### src/rtl/decode_stage_pkg.sv
// Shared definitions for the decode stage: instruction field layout, widths,
// opcode encodings and the branch-wait state type.
package decode_stage_pkg;

    localparam int DEF_PC_WIDTH   = 16;
    localparam int DEF_IR_WIDTH   = 32;
    localparam int DEF_DATA_WIDTH = 16;
    localparam int REG_IDX_W      = 4;
    localparam int OPCODE_W       = 8;
    localparam int IMM_W          = 16;

    localparam int OPCODE_HI = 31;
    localparam int OPCODE_LO = 24;
    localparam int DEST_HI   = 23;
    localparam int DEST_LO   = 20;
    localparam int SRC1_HI   = 19;
    localparam int SRC1_LO   = 16;
    localparam int SRC2_HI   = 11;
    localparam int SRC2_LO   = 8;
    localparam int IMM_HI    = 15;
    localparam int IMM_LO    = 0;

    typedef enum logic [OPCODE_W-1:0] {
        OP_ADD  = 8'h00,
        OP_ADDI = 8'h01,
        OP_LDW  = 8'h40,
        OP_STW  = 8'h41,
        OP_BRZ  = 8'h80,
        OP_JMP  = 8'h90,
        OP_NOP  = 8'hFF
    } opcode_e;

    typedef enum logic {
        BR_IDLE,
        BR_WAIT
    } br_state_e;

endpackage

### src/rtl/decode_classify.sv
// Opcode classifier: which register fields an instruction reads/writes and
// whether it redirects control flow.
module decode_classify
    import decode_stage_pkg::*;
(
    input  logic [7:0] opcode,
    output logic       usesSrc1,
    output logic       usesSrc2,
    output logic       writesDest,
    output logic       isBranch
);

    always_comb begin
        usesSrc1   = 1'b0;
        usesSrc2   = 1'b0;
        writesDest = 1'b0;
        isBranch   = 1'b0;
        case (opcode)
            OP_ADD: begin
                usesSrc1   = 1'b1;
                usesSrc2   = 1'b1;
                writesDest = 1'b1;
            end
            OP_ADDI, OP_LDW: begin
                usesSrc1   = 1'b1;
                writesDest = 1'b1;
            end
            OP_STW: begin
                usesSrc1 = 1'b1;
                usesSrc2 = 1'b1;
            end
            OP_BRZ: begin
                usesSrc1 = 1'b1;
                isBranch = 1'b1;
            end
            OP_JMP: begin
                isBranch = 1'b1;
            end
            // OP_NOP and unknown encodings behave as bubbles for hazard purposes.
            default: ;
        endcase
    end

endmodule

### src/rtl/decode_stage.sv
// Decode stage: register file read with writeback bypass, in-flight
// destination scoreboard, branch/dependency stalls and the DE/EX latch.
module decode_stage
    import decode_stage_pkg::*;
#(
    parameter int unsigned NUM_REGS   = 16,
    parameter int          DATA_WIDTH = DEF_DATA_WIDTH,
    parameter int          PC_WIDTH   = DEF_PC_WIDTH,
    parameter int          IR_WIDTH   = DEF_IR_WIDTH
) (
    input  logic                  I_CLOCK,
    input  logic                  I_RESET,
    input  logic                  I_LOCK,
    input  logic [PC_WIDTH-1:0]   I_PC,
    input  logic [IR_WIDTH-1:0]   I_IR,
    input  logic                  I_FetchStall,
    input  logic                  I_BranchAddrSelect,
    input  logic                  I_WBEnable,
    input  logic [3:0]            I_WBDestReg,
    input  logic [DATA_WIDTH-1:0] I_WBData,
    output logic                  O_LOCK,
    output logic [PC_WIDTH-1:0]   O_PC,
    output logic [7:0]            O_Opcode,
    output logic [3:0]            O_DestReg,
    output logic [DATA_WIDTH-1:0] O_Src1Value,
    output logic [DATA_WIDTH-1:0] O_Src2Value,
    output logic [15:0]           O_Imm,
    output logic                  O_DecodeStall,
    output logic                  O_BranchStallSignal,
    output logic                  O_DepStallSignal
);

    logic [DATA_WIDTH-1:0] regFile [NUM_REGS];
    logic [NUM_REGS-1:0]   busy;
    logic [NUM_REGS-1:0]   busyNext;
    logic [NUM_REGS-1:0]   wbClearMask;
    logic [NUM_REGS-1:0]   busyEff;
    br_state_e             brState;

    logic [OPCODE_W-1:0]   opcode;
    logic [REG_IDX_W-1:0]  destIdx;
    logic [REG_IDX_W-1:0]  src1Idx;
    logic [REG_IDX_W-1:0]  src2Idx;
    logic [IMM_W-1:0]      imm;
    logic [DATA_WIDTH-1:0] src1Val;
    logic [DATA_WIDTH-1:0] src2Val;

    logic usesSrc1;
    logic usesSrc2;
    logic writesDest;
    logic isBranch;
    logic validInst;
    logic hazard;
    logic issue;

    assign opcode  = I_IR[OPCODE_HI:OPCODE_LO];
    assign destIdx = I_IR[DEST_HI:DEST_LO];
    assign src1Idx = I_IR[SRC1_HI:SRC1_LO];
    assign src2Idx = I_IR[SRC2_HI:SRC2_LO];
    assign imm     = I_IR[IMM_HI:IMM_LO];

    decode_classify classify (
        .opcode     (opcode),
        .usesSrc1   (usesSrc1),
        .usesSrc2   (usesSrc2),
        .writesDest (writesDest),
        .isBranch   (isBranch)
    );

    // A register being written back this cycle is both forwarded and treated
    // as no longer in flight, so its consumer can issue in the same cycle.
    always_comb begin
        wbClearMask = '0;
        if (I_WBEnable) begin
            wbClearMask[I_WBDestReg] = 1'b1;
        end
        busyEff = busy & ~wbClearMask;
    end

    always_comb begin
        src1Val = regFile[src1Idx];
        src2Val = regFile[src2Idx];
        if (I_WBEnable && (I_WBDestReg == src1Idx)) begin
            src1Val = I_WBData;
        end
        if (I_WBEnable && (I_WBDestReg == src2Idx)) begin
            src2Val = I_WBData;
        end
    end

    always_comb begin
        validInst = I_LOCK && !I_FetchStall && (brState == BR_IDLE);
        hazard    = (usesSrc1 && busyEff[src1Idx])
                 || (usesSrc2 && busyEff[src2Idx])
                 || (writesDest && busyEff[destIdx]);
        issue            = validInst && !hazard;
        O_DepStallSignal = validInst && hazard;
    end

    // Writeback clear is applied first so a same-cycle issue to that register wins.
    always_comb begin
        busyNext = busyEff;
        if (issue && writesDest) begin
            busyNext[destIdx] = 1'b1;
        end
    end

    always_ff @(negedge I_CLOCK or posedge I_RESET) begin
        if (I_RESET) begin
            for (int unsigned i = 0; i < NUM_REGS; i++) begin
                regFile[i] <= '0;
            end
            busy                <= '0;
            brState             <= BR_IDLE;
            O_BranchStallSignal <= 1'b0;
            O_LOCK              <= 1'b0;
            O_PC                <= '0;
            O_Opcode            <= OP_NOP;
            O_DestReg           <= '0;
            O_Src1Value         <= '0;
            O_Src2Value         <= '0;
            O_Imm               <= '0;
            O_DecodeStall       <= 1'b1;
        end else begin
            O_LOCK <= I_LOCK;
            if (!I_LOCK) begin
                for (int unsigned i = 0; i < NUM_REGS; i++) begin
                    regFile[i] <= '0;
                end
                busy                <= '0;
                brState             <= BR_IDLE;
                O_BranchStallSignal <= 1'b0;
                O_PC                <= '0;
                O_Opcode            <= OP_NOP;
                O_DestReg           <= '0;
                O_Src1Value         <= '0;
                O_Src2Value         <= '0;
                O_Imm               <= '0;
                O_DecodeStall       <= 1'b1;
            end else begin
                if (I_WBEnable) begin
                    regFile[I_WBDestReg] <= I_WBData;
                end
                busy <= busyNext;

                if (issue) begin
                    O_PC          <= I_PC;
                    O_Opcode      <= opcode;
                    O_DestReg     <= destIdx;
                    O_Src1Value   <= src1Val;
                    O_Src2Value   <= src2Val;
                    O_Imm         <= imm;
                    O_DecodeStall <= 1'b0;
                end else begin
                    O_Opcode      <= OP_NOP;
                    O_DecodeStall <= 1'b1;
                end

                case (brState)
                    BR_IDLE: begin
                        if (issue && isBranch) begin
                            brState             <= BR_WAIT;
                            O_BranchStallSignal <= 1'b1;
                        end
                    end
                    BR_WAIT: begin
                        if (I_BranchAddrSelect) begin
                            brState             <= BR_IDLE;
                            O_BranchStallSignal <= 1'b0;
                        end
                    end
                    default: begin
                        brState             <= BR_IDLE;
                        O_BranchStallSignal <= 1'b0;
                    end
                endcase
            end
        end
    end

endmodule

### config.mk
export PLATFORM = asap7
export DESIGN_NAME = decode_stage
export DESIGN_NICKNAME = d
export VERILOG_FILES = /design/src/rtl/decode_stage_pkg.sv /design/src/rtl/decode_classify.sv /design/src/rtl/decode_stage.sv
export SDC_FILE = /design/constraint.sdc
export NUM_CORES = 1
export LEC_CHECK = 0
export ABC_AREA = 1
export CAP_MARGIN = 20
export CORE_MARGIN = 1.5
export CORE_UTILIZATION = 64
export CORNER = BC
export CTS_CLUSTER_DIAMETER = 20
export DETAILED_ROUTE_END_ITERATION = 12
export DONT_BUFFER_PORTS = 1
export GPL_TIMING_DRIVEN = 1
export PLACE_DENSITY = 0.85
export SLEW_MARGIN = 20
export SYNTH_ARGS = -nofsm -noshare
export SYNTH_HDL_FRONTEND = slang
export SYNTH_SLANG_ARGS = --single-unit
### constraint.sdc
# times in ps, capacitances in fF
create_clock -name I_CLOCK -period 1250 [get_ports I_CLOCK]
set_clock_uncertainty 20 [all_clocks]
set_input_delay 187.5 -clock I_CLOCK [delete_from_list [all_inputs] [get_ports I_CLOCK]]
set_output_delay 187.5 -clock I_CLOCK [all_outputs]
set_load 1 [all_outputs]
### asap7_excerpts/config.mk
# Some lines of asap7/config.mk
# The design's config.mk overrides what is set with ?=.
export DONT_USE_CELLS          = *x1p*_ASAP7* *xp*_ASAP7*
export DONT_USE_CELLS          += SDF* ICG*
export MIN_ROUTING_LAYER       ?= M2
export MIN_CLK_ROUTING_LAYER   ?= M4
export MAX_ROUTING_LAYER       ?= M7
### asap7_excerpts/tech.lef
# Some lines of asap7/lef/asap7_tech_1x_201209.lef
LAYER M1
  TYPE ROUTING ;
  DIRECTION VERTICAL ;
  PITCH 0.036 ;
  WIDTH 0.018 ;
END M1
LAYER M2
  TYPE ROUTING ;
  DIRECTION HORIZONTAL ;
  WIDTH 0.018 ;
  PITCH 0.045 0.036 ;
END M2
LAYER M3
  TYPE ROUTING ;
  DIRECTION VERTICAL ;
  PITCH 0.036 ;
  WIDTH 0.018 ;
END M3
LAYER M4
  TYPE ROUTING ;
  DIRECTION HORIZONTAL ;
  PITCH 0.048 ;
  WIDTH 0.024 ;
END M4
LAYER M5
  TYPE ROUTING ;
  DIRECTION VERTICAL ;
  PITCH 0.048 ;
  WIDTH 0.024 ;
END M5
LAYER M6
  TYPE ROUTING ;
  DIRECTION HORIZONTAL ;
  PITCH 0.064 ;
  WIDTH 0.032 ;
END M6
LAYER M7
  TYPE ROUTING ;
  DIRECTION VERTICAL ;
  PITCH 0.064 ;
  WIDTH 0.032 ;
  TYPE ROUTING ;
  DIRECTION VERTICAL ;
END M7
# Some lines of asap7/lef/asap7sc7p5t_28_R_1x_220121a.lef
SITE asap7sc7p5t
  CLASS CORE ;
  SIZE 0.054 BY 0.270 ;
END asap7sc7p5t
### asap7_excerpts/setRC.tcl
# Some lines of asap7/setRC.tcl
# kohm/um and fF/um, for estimates until the routed wires are extracted.
set_layer_rc -layer M2 -resistance 4.62311E-02 -capacitance 1.84542E-01
set_layer_rc -layer M3 -resistance 3.63251E-02 -capacitance 1.53955E-01
set_layer_rc -layer M4 -resistance 2.03083E-02 -capacitance 1.89434E-01
set_layer_rc -layer M5 -resistance 1.93005E-02 -capacitance 1.71593E-01
set_layer_rc -layer M6 -resistance 1.18619E-02 -capacitance 1.76146E-01
set_layer_rc -layer M7 -resistance 1.25311E-02 -capacitance 1.47030E-01
set_wire_rc -signal -resistance 3.23151E-02 -capacitance 1.73323E-01
set_wire_rc -clock -resistance 5.13971E-02 -capacitance 1.44549E-01
### asap7_excerpts/cells.lib
/* Parts of the Liberty data used for synthesis and timing (excerpt, values as in the source).
   Cells: for some kinds of gate, the type with the most instances after synthesis (run 1). All
   files have the units and conditions of the first. Everything else is left out. */
/* asap7/lib/NLDM/asap7sc7p5t_AO_RVT_FF_nldm_211120.lib.gz */
library (asap7sc7p5t_AO_RVT_FF_nldm_211120) {
  delay_model : table_lookup;
  capacitive_load_unit (1,ff);
  leakage_power_unit : "1pW";
  time_unit : "1ps";
  voltage_unit : "1V";
  input_threshold_pct_fall : 50;
  input_threshold_pct_rise : 50;
  nom_temperature : 0;
  nom_voltage : 0.77;
  output_threshold_pct_fall : 50;
  output_threshold_pct_rise : 50;
  slew_lower_threshold_pct_fall : 10;
  slew_lower_threshold_pct_rise : 10;
  slew_upper_threshold_pct_fall : 90;
  slew_upper_threshold_pct_rise : 90;
  operating_conditions (PVT_0P77V_0C) {
    process : 1;
    temperature : 0;
    voltage : 0.77;
  }
  cell (AO21x1_ASAP7_75t_R) {
    area : 0.08748;
    leakage_power () {
      value : 82.0151;
    }
    pin (Y) {
      direction : output;
      function : "(A1 * A2) + (B)";
    }
    pin (A1) {
      direction : input;
      capacitance : 0.620008;
    }
    pin (A2) {
      direction : input;
      capacitance : 0.634173;
    }
    pin (B) {
      direction : input;
      capacitance : 0.634463;
    }
  }
}
/* asap7/lib/NLDM/asap7sc7p5t_INVBUF_RVT_FF_nldm_220122.lib.gz */
library (asap7sc7p5t_INVBUF_RVT_FF_nldm_211120) {
  cell (BUFx2_ASAP7_75t_R) {
    area : 0.0729;
    leakage_power () {
      value : 86.9786;
    }
    pin (Y) {
      direction : output;
      function : "A";
    }
    pin (A) {
      direction : input;
      capacitance : 0.577042;
    }
  }
  cell (INVx1_ASAP7_75t_R) {
    area : 0.04374;
    leakage_power () {
      value : 32.6162;
    }
    pin (Y) {
      direction : output;
      function : "!A";
    }
    pin (A) {
      direction : input;
      capacitance : 0.683716;
    }
  }
}
/* asap7/lib/NLDM/asap7sc7p5t_SIMPLE_RVT_FF_nldm_211120.lib.gz */
library (asap7sc7p5t_SIMPLE_RVT_FF_nldm_250407) {
  cell (NAND2x1_ASAP7_75t_R) {
    area : 0.08748;
    cell_leakage_power : 73.0228;
    leakage_power () {
      value : 73.0228;
    }
    pin (Y) {
      direction : output;
      function : "(!A) + (!B)";
    }
    pin (A) {
      direction : input;
      capacitance : 1.07898;
    }
    pin (B) {
      direction : input;
      capacitance : 1.08055;
    }
  }
}
/* asap7/lib/NLDM/asap7sc7p5t_SEQ_RVT_FF_nldm_220123.lib */
library (asap7sc7p5t_SEQ_RVT_FF_nldm_220123) {
  cell (DFFASRHQNx1_ASAP7_75t_R) {
    area : 0.37908;
    leakage_power () {
      value : 190.671;
    }
    pin (QN) {
      direction : output;
      function : "IQN";
    }
    pin (CLK) {
      direction : input;
      capacitance : 0.503152;
    }
    pin (D) {
      direction : input;
      capacitance : 0.623429;
    }
    pin (RESETN) {
      direction : input;
      capacitance : 0.802909;
    }
    pin (SETN) {
      direction : input;
      capacitance : 1.16446;
    }
    ff (IQN,IQNN) {
      clear : "!SETN";
      clocked_on : "CLK";
      next_state : "!D";
      preset : "!RESETN";
    }
  }
}
# Use of the excerpt's cells after synthesis (run 1)
# synth_cells_by_type
cell	count	area_um2
AO21x1	493	43.128
INVx1	409	17.890
DFFASRHQNx1	352	133.436
BUFx2	202	14.726
NAND2x1	126	11.022
other types (30)	792	92.743
all cells	2374	312.945

==> qor.txt, run 1 <==
Kind of critical path: reg2out
CP most frequent cell: OAI21x1
Antenna cells: 0
Adder-Cell Fraction of Synth Area: 0
Setup Fix Bufs, Post-CTS: 0
Vias in the first global route: 24256
Post-synthesis sequential area ratio: 0.4264
# IOs: 154
Critical Path Sink Type: primary output
Cell count after synthesis: 2374
Worst rel slew slack: 0.2399
Via density: 8.556
Reg-to-Reg End: O_Imm[7]
WL final: 8963 um
Slew at the pin with the worst max-slew slack: 243.2 ps
CP cell instances: INVx1 > OAI21x1 > OAI21x1 > OAI21x1 > OAI21x1 > NOR2x1 > OAI21x1 > OA21x2
Fraction of layout cells with a size suffix above 1: 0.09259
Slew Viols, Final: 0
Clock latency on the worst-skew pair: 83 ps
Static Leak: 149.1 nW
Port bufs: 0
GR peak layer: M3
Synth cell types: 35
Detailed-route via count: 26431
Register bit total from synthesis: 352
Drt pass-1 iters: 5
Detailed Route Iter0 Violations: 858
Mapped cell area: 312.9 sq um
Global route overflow: 0
CTS resizes: 0
Syn-to-layout area delta: 10.14%
Compound-Gate Fraction of Synth Area: 0.3610
CTS tree: built
Flop2flop setup slack: 950 ps
Clock Path Buffers: 3
Worst reg-to-reg path cell count: 10
# H-tree levels: 1
M3 Use GR: 0.3495
Final Hold Viols: 0
DP Wirelength: 5076 um
Crit start category: flop
Pin count of the biggest net entering global routing: 137
Placed Cells: 2700
Max IR drop VDD: 0.002614 V
CTS Hold Bufs: 0
DRC viols: 0
Number of buffers created by CTS: 21
Global-route wire length before repair: 13220 um
Grt M4 use: 0.06549
Core ar.: 483.0 sq um
Placer congestion estimate: 0.5970
Clock root cell: BUFx8
Filler Cell Count: 2281
Synth warn: 1
Die width: 25.11 um
Max-cap violations: 0
R2R Path Start: busy[7]
GRT Resource Usage Total: 0.1637
M2 Track Usage GR: 0.3343
Fin cells: 3089
Simple-gate share of the synthesized area: 0.09537
Syn_area_per_cell: 0.1318 sq um
Final Setup Violations: 0
Die H: 25.11 um
Row count: 81
Crit-path max FO: 3
Setup_tns: 0 ps
Cells on Worst Hold Path: 1
Min-delay src: O_Src2Value[10]
Clock transition at the registers of the reported paths: 8 ps
Run status: finished, final reports clean
P per Cell Area: 2786 nW/um^2
Fin nets: 2987
Hold_ws: 17.40 ps
Largest family of logic cells by synthesized area: compound AO/OA/AOI/OAI gates
Post-route ant nets: 0
Die footprint: 630.6 sq um
Min-Delay Path Class: reg2reg
WL/cell: 2.902 um
Critical Path AT: 874 ps
RSZ-0062 raised after global routing: no
Clock Sinks: 352
Hold Path End: O_Src2Value[10]
Initial Util: 0.6479
Worst endpoint required time: 1043 ps
Slowest stage cell, crit path: DFFASRHQNx1
Slowest stage delay, CP: 39 ps
Xor and xnor area share after synthesis: 0.003587
## how the worst max path moves through the flow
stage | from | end | slack (ps)
detailed placement | I_IR[10] | O_Imm[8] | 115
floorplan | I_RESET | O_DecodeStall | 106
finish | busy[9] | O_DepStallSignal | 169
global route | busy[4] | O_DepStallSignal | 158
global placement | I_IR[10] | O_Imm[8] | 120
CTS | busy[9] | O_DepStallSignal | 169
## power by group
part	switching [mW]	internal, mW	leakage [nW]	total [mW]
registers	0.00904	0.262	35.8	0.271
logic	0.0963	0.0556	99.1	0.152
clock network	0.294	0.243	14.3	0.537
## Yosys cell counts (all sizes together)
library cell	number	area [sq um]
AND5	1	0.1166
AO21	493	43.13
XOR2	2	0.3208
OAI21	63	7.348
DFFASRHQN	352	133.4
OAI22	72	10.50
TIEHI	1	0.04374
AO32	216	25.19
OR2	4	0.3499
AND3	9	0.7873
NOR2	81	7.377
INV	420	18.59
AOI221	12	2.449
OR4	3	0.3062
AOI211	3	0.5249
NAND3	22	3.791
NAND2	127	11.17
OA22	8	1.166
BUF	221	16.94
NOR3	1	0.2916
OA21	91	9.287
AO31	3	0.6998
AO22	69	9.054
AOI21	31	3.616
XNOR2	5	0.8019
AND2	64	5.657
## critical path, delay by kind of cell (launching register included)
kind / cells / cell delay, ps
compound gates: 6 / 100
buf+inv: 1 / 16
flops: 1 / 39
simple gates: 1 / 11
## registers in the layout (all words and copies together), names as in the netlist
name / flops
regFile: 256
O_Imm: 16
O_PC: 16
O_Src1Value: 16
O_Src2Value: 16
busy: 16
O_Opcode: 8
O_DestReg: 4
O_BranchStallSignal: 1
O_DecodeStall: 1
O_LOCK: 1
brState: 1
## cell usage in the layout, fill, tap and decap left out, types with 4 or more instances in the layout
cell type	instances
NOR2x2	5
AO32x1	216
BUFx3	23
XNOR2x2	5
OA21x2	91
AND2x2	63
BUFx6f	11
AO21x1	493
AOI221x1	12
BUFx16f	19
AND3x1	9
OAI22x1	72
NOR2x1	76
AOI21x1	31
INVx3	9
INVx2	9
OA22x2	8
DFFASRHQNx1	352
NAND2x1	126
INVx1	758
OR2x2	4
AO22x1	69
NAND3x1	20
TIEHIx1	352
OAI21x1	63
## metal layers
layer,up-vias,routed length (um),part of all wire
M2,13382,2124,0.24
M6,0,16,0.0018
M3,3607,4501,0.50
M4,493,1906,0.21
M7,-,0,0
M1,8928,-,-
M5,21,413,0.046
## cells by family (layout without fill, tap and decap cells)
| family | count (synthesis) | after routing |
|---|---|---|
| other | 1 | 352 |
| AOI/OAI and AO/OA | 1061 | 1061 |
| buffers and inverters | 641 | 843 |
| DFF | 352 | 352 |
| xor gates and xnor gates | 7 | 7 |
| and+or+nand+nor | 312 | 312 |
## per-stage QoR
stage                     utilization  power (mW)  setup slack, ps  cell area (sq um)
after floorplan                     -      0.5010            106.3              328.3
after global placement         0.6622      0.5033            120.2              319.9
after detailed placement       0.6622      0.5055            115.0              319.9
after CTS                      0.7129      0.9478            168.6              344.4
after global routing           0.7136      0.9902            158.3              344.7
final                          0.7136      0.9602            168.8              344.7
## final cells by class
cell class | instances | area, sq um | area share
Tie cell | 352 | 15.40 | 0.04467
Tap cell | 162 | 4.724 | 0.01371
Clock inverter | 364 | 16.90 | 0.04903
Timing Repair Buffer | 35 | 3.937 | 0.01142
Sequential cell | 352 | 133.4 | 0.3871
Inverter | 419 | 18.71 | 0.05427
Multi-Input combinational cell | 1380 | 143.9 | 0.4176
Clock buffer | 25 | 7.640 | 0.02217
(Power assumes the default switching activity.)
==> run 2, diff against run 1 <==
SYNTH_HIERARCHICAL = 1   (was default)
SYNTH_MINIMUM_KEEP_SIZE = 0   (was default)
==> qor.txt, run 2 <==
Port bufs: 0
Slowest stage delay, CP: 45 ps
Kind of critical path: reg2out
Clock latency on the worst-skew pair: 83 ps
WL final: 8525 um
Most common cell in the netlist: AO21x1
Fin cells: 3071
Post-synthesis sequential area ratio: 0.4376
CP most frequent cell: NAND2x1
Worst slack, placed: 129.6 ps
Top_reg_cell synth: DFFASRHQNx1
# H-tree levels: 1
Final Hold Viols: 0
Placer congestion estimate: 0.6168
Drt pass-1 iters: 4
Clock transition at the registers of the reported paths: 9 ps
Antenna cells: 0
Final Setup Violations: 0
Fraction of layout cells with a size suffix above 1: 0.05737
Sw frac: 0.4030
Static Leak: 144.0 nW
Design Area, Final: 335.6 sq um
CP cell instances: INVx1 > OAI21x1 > NAND2x1 > AOI21x1 > NAND2x1 > NAND2x1 > NAND2x1 > AOI21x1 > AOI21x1
CTS Hold Bufs: 0
Setup Fix Bufs, Post-CTS: 0
Psw: 388.0 uW
Worst reg-to-reg path cell count: 11
Hold Path End: O_Imm[6]
Min-Delay Path Class: reg2reg
Flop2flop setup slack: 922 ps
Placed Area: 310.7 sq um
Global route overflow: 0
Critical Path Sink Type: primary output
Max IR drop VDD: 0.002732 V
R2R Path Start: busy[0]
# IOs: 154
Synth warn: 33
Syn_area_per_cell: 0.1286 sq um
Syn-to-layout area delta: 10.08%
Setup_tns: 0 ps
Row count: 80
Die footprint: 616.4 sq um
Slew at the pin with the worst max-slew slack: 246.1 ps
Post-synth top cells: 688 x AO21x1, 429 x INVx1, 352 x DFFASRHQNx1
GRT Resource Usage Total: 0.1598
Cells on Worst Hold Path: 1
Min-delay src: O_Imm[6]
Initial Util: 0.6487
Detailed Route Iter0 Violations: 749
Placed Cells: 2681
Die H: 24.83 um
Via density: 8.404
RSZ-0062 raised after global routing: no
DRC viols: 0
WL/cell: 2.776 um
Internal power: 574.6 uW
Vias in the first global route: 23338
Max-cap violations: 0
Synth cell types: 32
Max reg flops: 256
Core ar.: 470.1 sq um
Critical Path AT: 872 ps
Commonest non-fill, non-tap cells in the layout: 780 x INVx1, 688 x AO21x1, 352 x DFFASRHQNx1, 352 x TIEHIx1, 257 x AO32x1
Global-route wire length before repair: 12590 um
Post-route ant nets: 0
Crit start category: flop
Comb power frac: 0.157
Crit. Startpoint: busy[12]
Detailed-route via count: 25808
Clk network pwr share: 0.561
P per Cell Area: 2868 nW/um^2
Clock Path Buffers: 3
Run status: finished, final reports clean
Top cell type's share of synthesized area: 0.4376
Slowest stage cell, crit path: DFFASRHQNx1
Reg-to-Reg End: O_Imm[7]
Sequential share of power: 0.282
Crit-path max FO: 3
Worst endpoint required time: 1043 ps
Top reg by flops: regFile
Number of buffers created by CTS: 21
Final worst slack: 170.3 ps
Commonest non-fill, non-tap cell in the layout: INVx1
CTS tree: built
Synth area leader: DFFASRHQNx1
CTS resizes: 0
Pin count of the biggest net entering global routing: 189
Filler Cell Count: 2302
Worst rel slew slack: 0.2309
Delay-heaviest family, CP: compound AO/OA/AOI/OAI gates
Clock root cell: BUFx8
Die width: 24.83 um
Cell count after synthesis: 2371
Register bit total from synthesis: 352
Slew Viols, Final: 0
DP Wirelength: 4782 um
Worst Path Buf+Inv: 1
Fin nets: 2971
Clock Sinks: 352
Asr flop ratio synth: 1.000
Mapped cell area: 304.9 sq um
Ranking of synthesized cells by area: DFFASRHQNx1 44%, AO21x1 20%, AO32x1 9.8%
-- run 2: cell types whose count changed after synthesis, sizes merged, moves of 14 or more --
cell and delta:
INV +17, NAND2 -71, NAND3 -16, AND2 -40
AOI21 +14, AO32 +41, AND3 +35, AO21 +196
OA21 -50, AO22 -65, OAI21 -40
-- run 2: final cells by class --
cell class / count / area, sq um / area share
Sequential cell: 352 / 133.4 / 0.3976
Tie cell: 352 / 15.40 / 0.04587
Timing Repair Buffer: 26 / 3.033 / 0.009036
Tap cell: 160 / 4.666 / 0.01390
Inverter: 436 / 19.38 / 0.05773
Clock buffer: 28 / 8.340 / 0.02485
Multi-Input combinational cell: 1356 / 135.3 / 0.4033
Clock inverter: 361 / 16.04 / 0.04778
-- run 2: worst max-delay path by stage --
stage                        to  slack (ps)  cells past startpoint
3_3_place_gp          O_Imm[14]         134                     13
2_1_floorplan     O_DecodeStall         106                      1
6_report       O_DepStallSignal         170                      9
3_5_place_dp          O_Imm[13]         130                     13
5_1_grt        O_DepStallSignal         163                      9
4_1_cts        O_DepStallSignal         171                      9
-- run 2: cells by family (layout without fill, tap and decap cells) --
| kind of cell | Yosys count | count (layout) | share of synthesized area |
|---|---|---|---|
| flip-flops | 352 | 352 | 0.4376 |
| AO/OA/AOI/OAI | 1127 | 1127 | 0.3700 |
| buffers and inverters | 662 | 851 | 0.1183 |
| other | 1 | 352 | 0.0001435 |
| AND/OR/NAND/NOR | 222 | 222 | 0.07020 |
| XOR/XNOR | 7 | 7 | 0.003682 |
-- run 2: per-stage QoR --
stage                 util  hold WS (ps)  power (mW)
global route        0.7140         18.57      0.9961
finish              0.7140         17.54      0.9627
global placement    0.6609         17.20      0.5022
detailed placement  0.6609         17.81      0.5042
floorplan                -         16.21      0.5019
CTS                 0.7127         17.83      0.9513
-- run 2: routing by layer --
metal | GRT usage | part of all wire | wire length, um
M7 | 0.00009088 | 0 | 0
M4 | 0.06066 | 0.20 | 1696
M5 | 0.04627 | 0.037 | 313
M3 | 0.3471 | 0.51 | 4380
M2 | 0.3272 | 0.25 | 2132
M6 | 0 | 0.00023 | 2
-- run 2: worst register-to-register path, delay by kind of cell (launching register included) --
kind                   cells  stage delay (ps)
buffers and inverters      2               47
DFF                        1               45
and+or+nand+nor            4               56
AOI/OAI and AO/OA          5              136
-- run 2: power by group through the flow --
stage	Clock [mW]	Combinational, mW	Sequential (mW)
floorplan	0.0842	0.144	0.274
global placement	0.0842	0.143	0.275
detailed placement	0.0842	0.145	0.275
CTS	0.534	0.145	0.271
global route	0.570	0.155	0.271
finish	0.540	0.151	0.271
==> run 3, diff against run 2 <==
CORE_UTILIZATION = 50   (was 64)
MAX_ROUTING_LAYER = M5   (was default)
PLACE_DENSITY = 0.73   (was 0.85)
clock period = 940 ps   (was 1250 ps; I/O delays follow)
==> qor.txt, run 3 (synthesized netlist as in run 2, its figures left out) <==
Reg-to-Reg End: O_Src1Value[8]
Final worst slack: 59.96 ps
Worst rel slew slack: 0.3684
Number of buffers created by CTS: 21
Commonest non-fill, non-tap cell in the layout: INVx1
Die width: 27.69 um
Run status: finished, final reports clean
Setup Fix Bufs, Post-CTS: 0
Antenna cells: 0
Core ar.: 606.3 sq um
Worst slack, placed: 44.53 ps
# IOs: 154
Placer congestion estimate: 0.6353
Sequential share of power: 0.275
CTS resizes: 0
DRC viols: 0
CTS tree: built
Placed Cells: 2711
Row count: 91
WL final: 9037 um
Worst reg-to-reg path cell count: 11
CTS Hold Bufs: 0
Clock transition at the registers of the reported paths: 8 ps
Fin cells: 3098
Initial Util: 0.5029
R2R Path Start: busy[0]
Max IR drop VDD: 0.002254 V
Comb power frac: 0.154
Slew Viols, Final: 0
Fin nets: 2977
Drt pass-1 iters: 4
DP Wirelength: 5031 um
Syn-to-layout area delta: 10.99%
Design Area, Final: 338.4 sq um
Clk network pwr share: 0.571
Die footprint: 767.0 sq um
Commonest non-fill, non-tap cells in the layout: 776 x INVx1, 688 x AO21x1, 352 x DFFASRHQNx1, 352 x TIEHIx1, 257 x AO32x1
WL/cell: 2.917 um
Worst endpoint required time: 505 ps
Global route overflow: 0
RSZ-0062 raised after global routing: no
Kind of critical path: in2reg
Max reg flops: 256
Crit start category: primary input
Max-cap violations: 0
Via density: 8.379
Detailed-route via count: 25957
Port bufs: 0
Vias in the first global route: 23623
Cells on Worst Hold Path: 1
Clock root cell: BUFx8
Post-route ant nets: 0
Detailed Route Iter0 Violations: 711
Clock Path Buffers: 3
Die H: 27.69 um
Placed Area: 313.1 sq um
Crit-path max FO: 65
Min-Delay Path Class: reg2reg
Fraction of layout cells with a size suffix above 1: 0.06036
# H-tree levels: 1
GRT Resource Usage Total: 0.1781
P per Cell Area: 3873 nW/um^2
Flop2flop setup slack: 613 ps
Setup_tns: 0 ps
Clock Sinks: 352
Internal power: 791.1 uW
Psw: 519.5 uW
Global-route wire length before repair: 13190 um
Hold Path End: O_Imm[5]
Min-delay src: O_Imm[5]
Pin count of the biggest net entering global routing: 140
Static Leak: 146.5 nW
Top reg by flops: regFile
Sw frac: 0.3963
Clock latency on the worst-skew pair: 83 ps
Slew at the pin with the worst max-slew slack: 202.1 ps
Critical Path AT: 446 ps
Crit. Startpoint: I_WBDestReg[3]
Critical Path Sink Type: flop
Final Hold Viols: 0
Final Setup Violations: 0
-- run 3: cell count changes in the layout (fill, tap and decap cells not counted), sizes merged --
cell,delta
BUF,+8
INV,-4
CKINVDC,+1
-- run 3: layout make-up --
| class | instances | area (sq um) |
|---|---|---|
| clock buffers | 30 | 9.215 |
| clock inverters | 358 | 16.14 |
| fillers | 3120 | 267.9 |
| inverters | 436 | 19.39 |
| multi-input cells | 1356 | 135.3 |
| flip-flops and latches | 352 | 133.4 |
| well taps | 182 | 5.307 |
| tie cells | 352 | 15.40 |
| repair buffers | 32 | 4.199 |
-- run 3: how the worst max path moves through the flow --
stage | end | slack (ps) | cells past startpoint
finish | O_Src1Value[8] | 60 | 12
global route | O_DepStallSignal | 56 | 9
CTS | O_DepStallSignal | 64 | 9
detailed placement | O_BranchStallSignal | 45 | 14
global placement | O_BranchStallSignal | 48 | 14
floorplan | O_Imm[10] | 70 | 16
-- run 3: per-stage QoR --
stage | utilization | total power, mW | hold slack (ps)
6_report | 0.5582 | 1.311 | 17.48
5_1_grt | 0.5582 | 1.358 | 18.45
4_1_cts | 0.5582 | 1.300 | 17.66
3_5_place_dp | 0.5164 | 0.6741 | 17.65
3_3_place_gp | 0.5164 | 0.6723 | 17.37
2_1_floorplan | - | 0.6672 | 16.21
-- run 3: layer usage --
layer	global-route usage	up-vias	wire length, um
M7	-	-	0
M6	-	0	0
M5	0.04415	0	364
M4	0.05132	346	1691
M3	0.2920	3027	4529
M2	0.2804	13636	2452
M1	-	8948	-
-- run 3: critical path: stages --
cell and delay [ps]:
AND2x4 23, INVx2 25, OAI21x1 27, NOR2x1 14, NOR2x1 12, AOI21x1 10, NOR2x1 10, AOI21x1 10
AOI21x1 19, NAND3x2 19, BUFx24 27, OAI22x1 30
-- run 3: power by group through the flow --
stage	Combinational, mW	Clock (mW)	Sequential (mW)
final	0.202	0.748	0.361
after global routing	0.208	0.790	0.361
after CTS	0.197	0.743	0.361
after detailed placement	0.196	0.112	0.366
after global placement	0.195	0.112	0.365
after floorplan	0.191	0.112	0.364
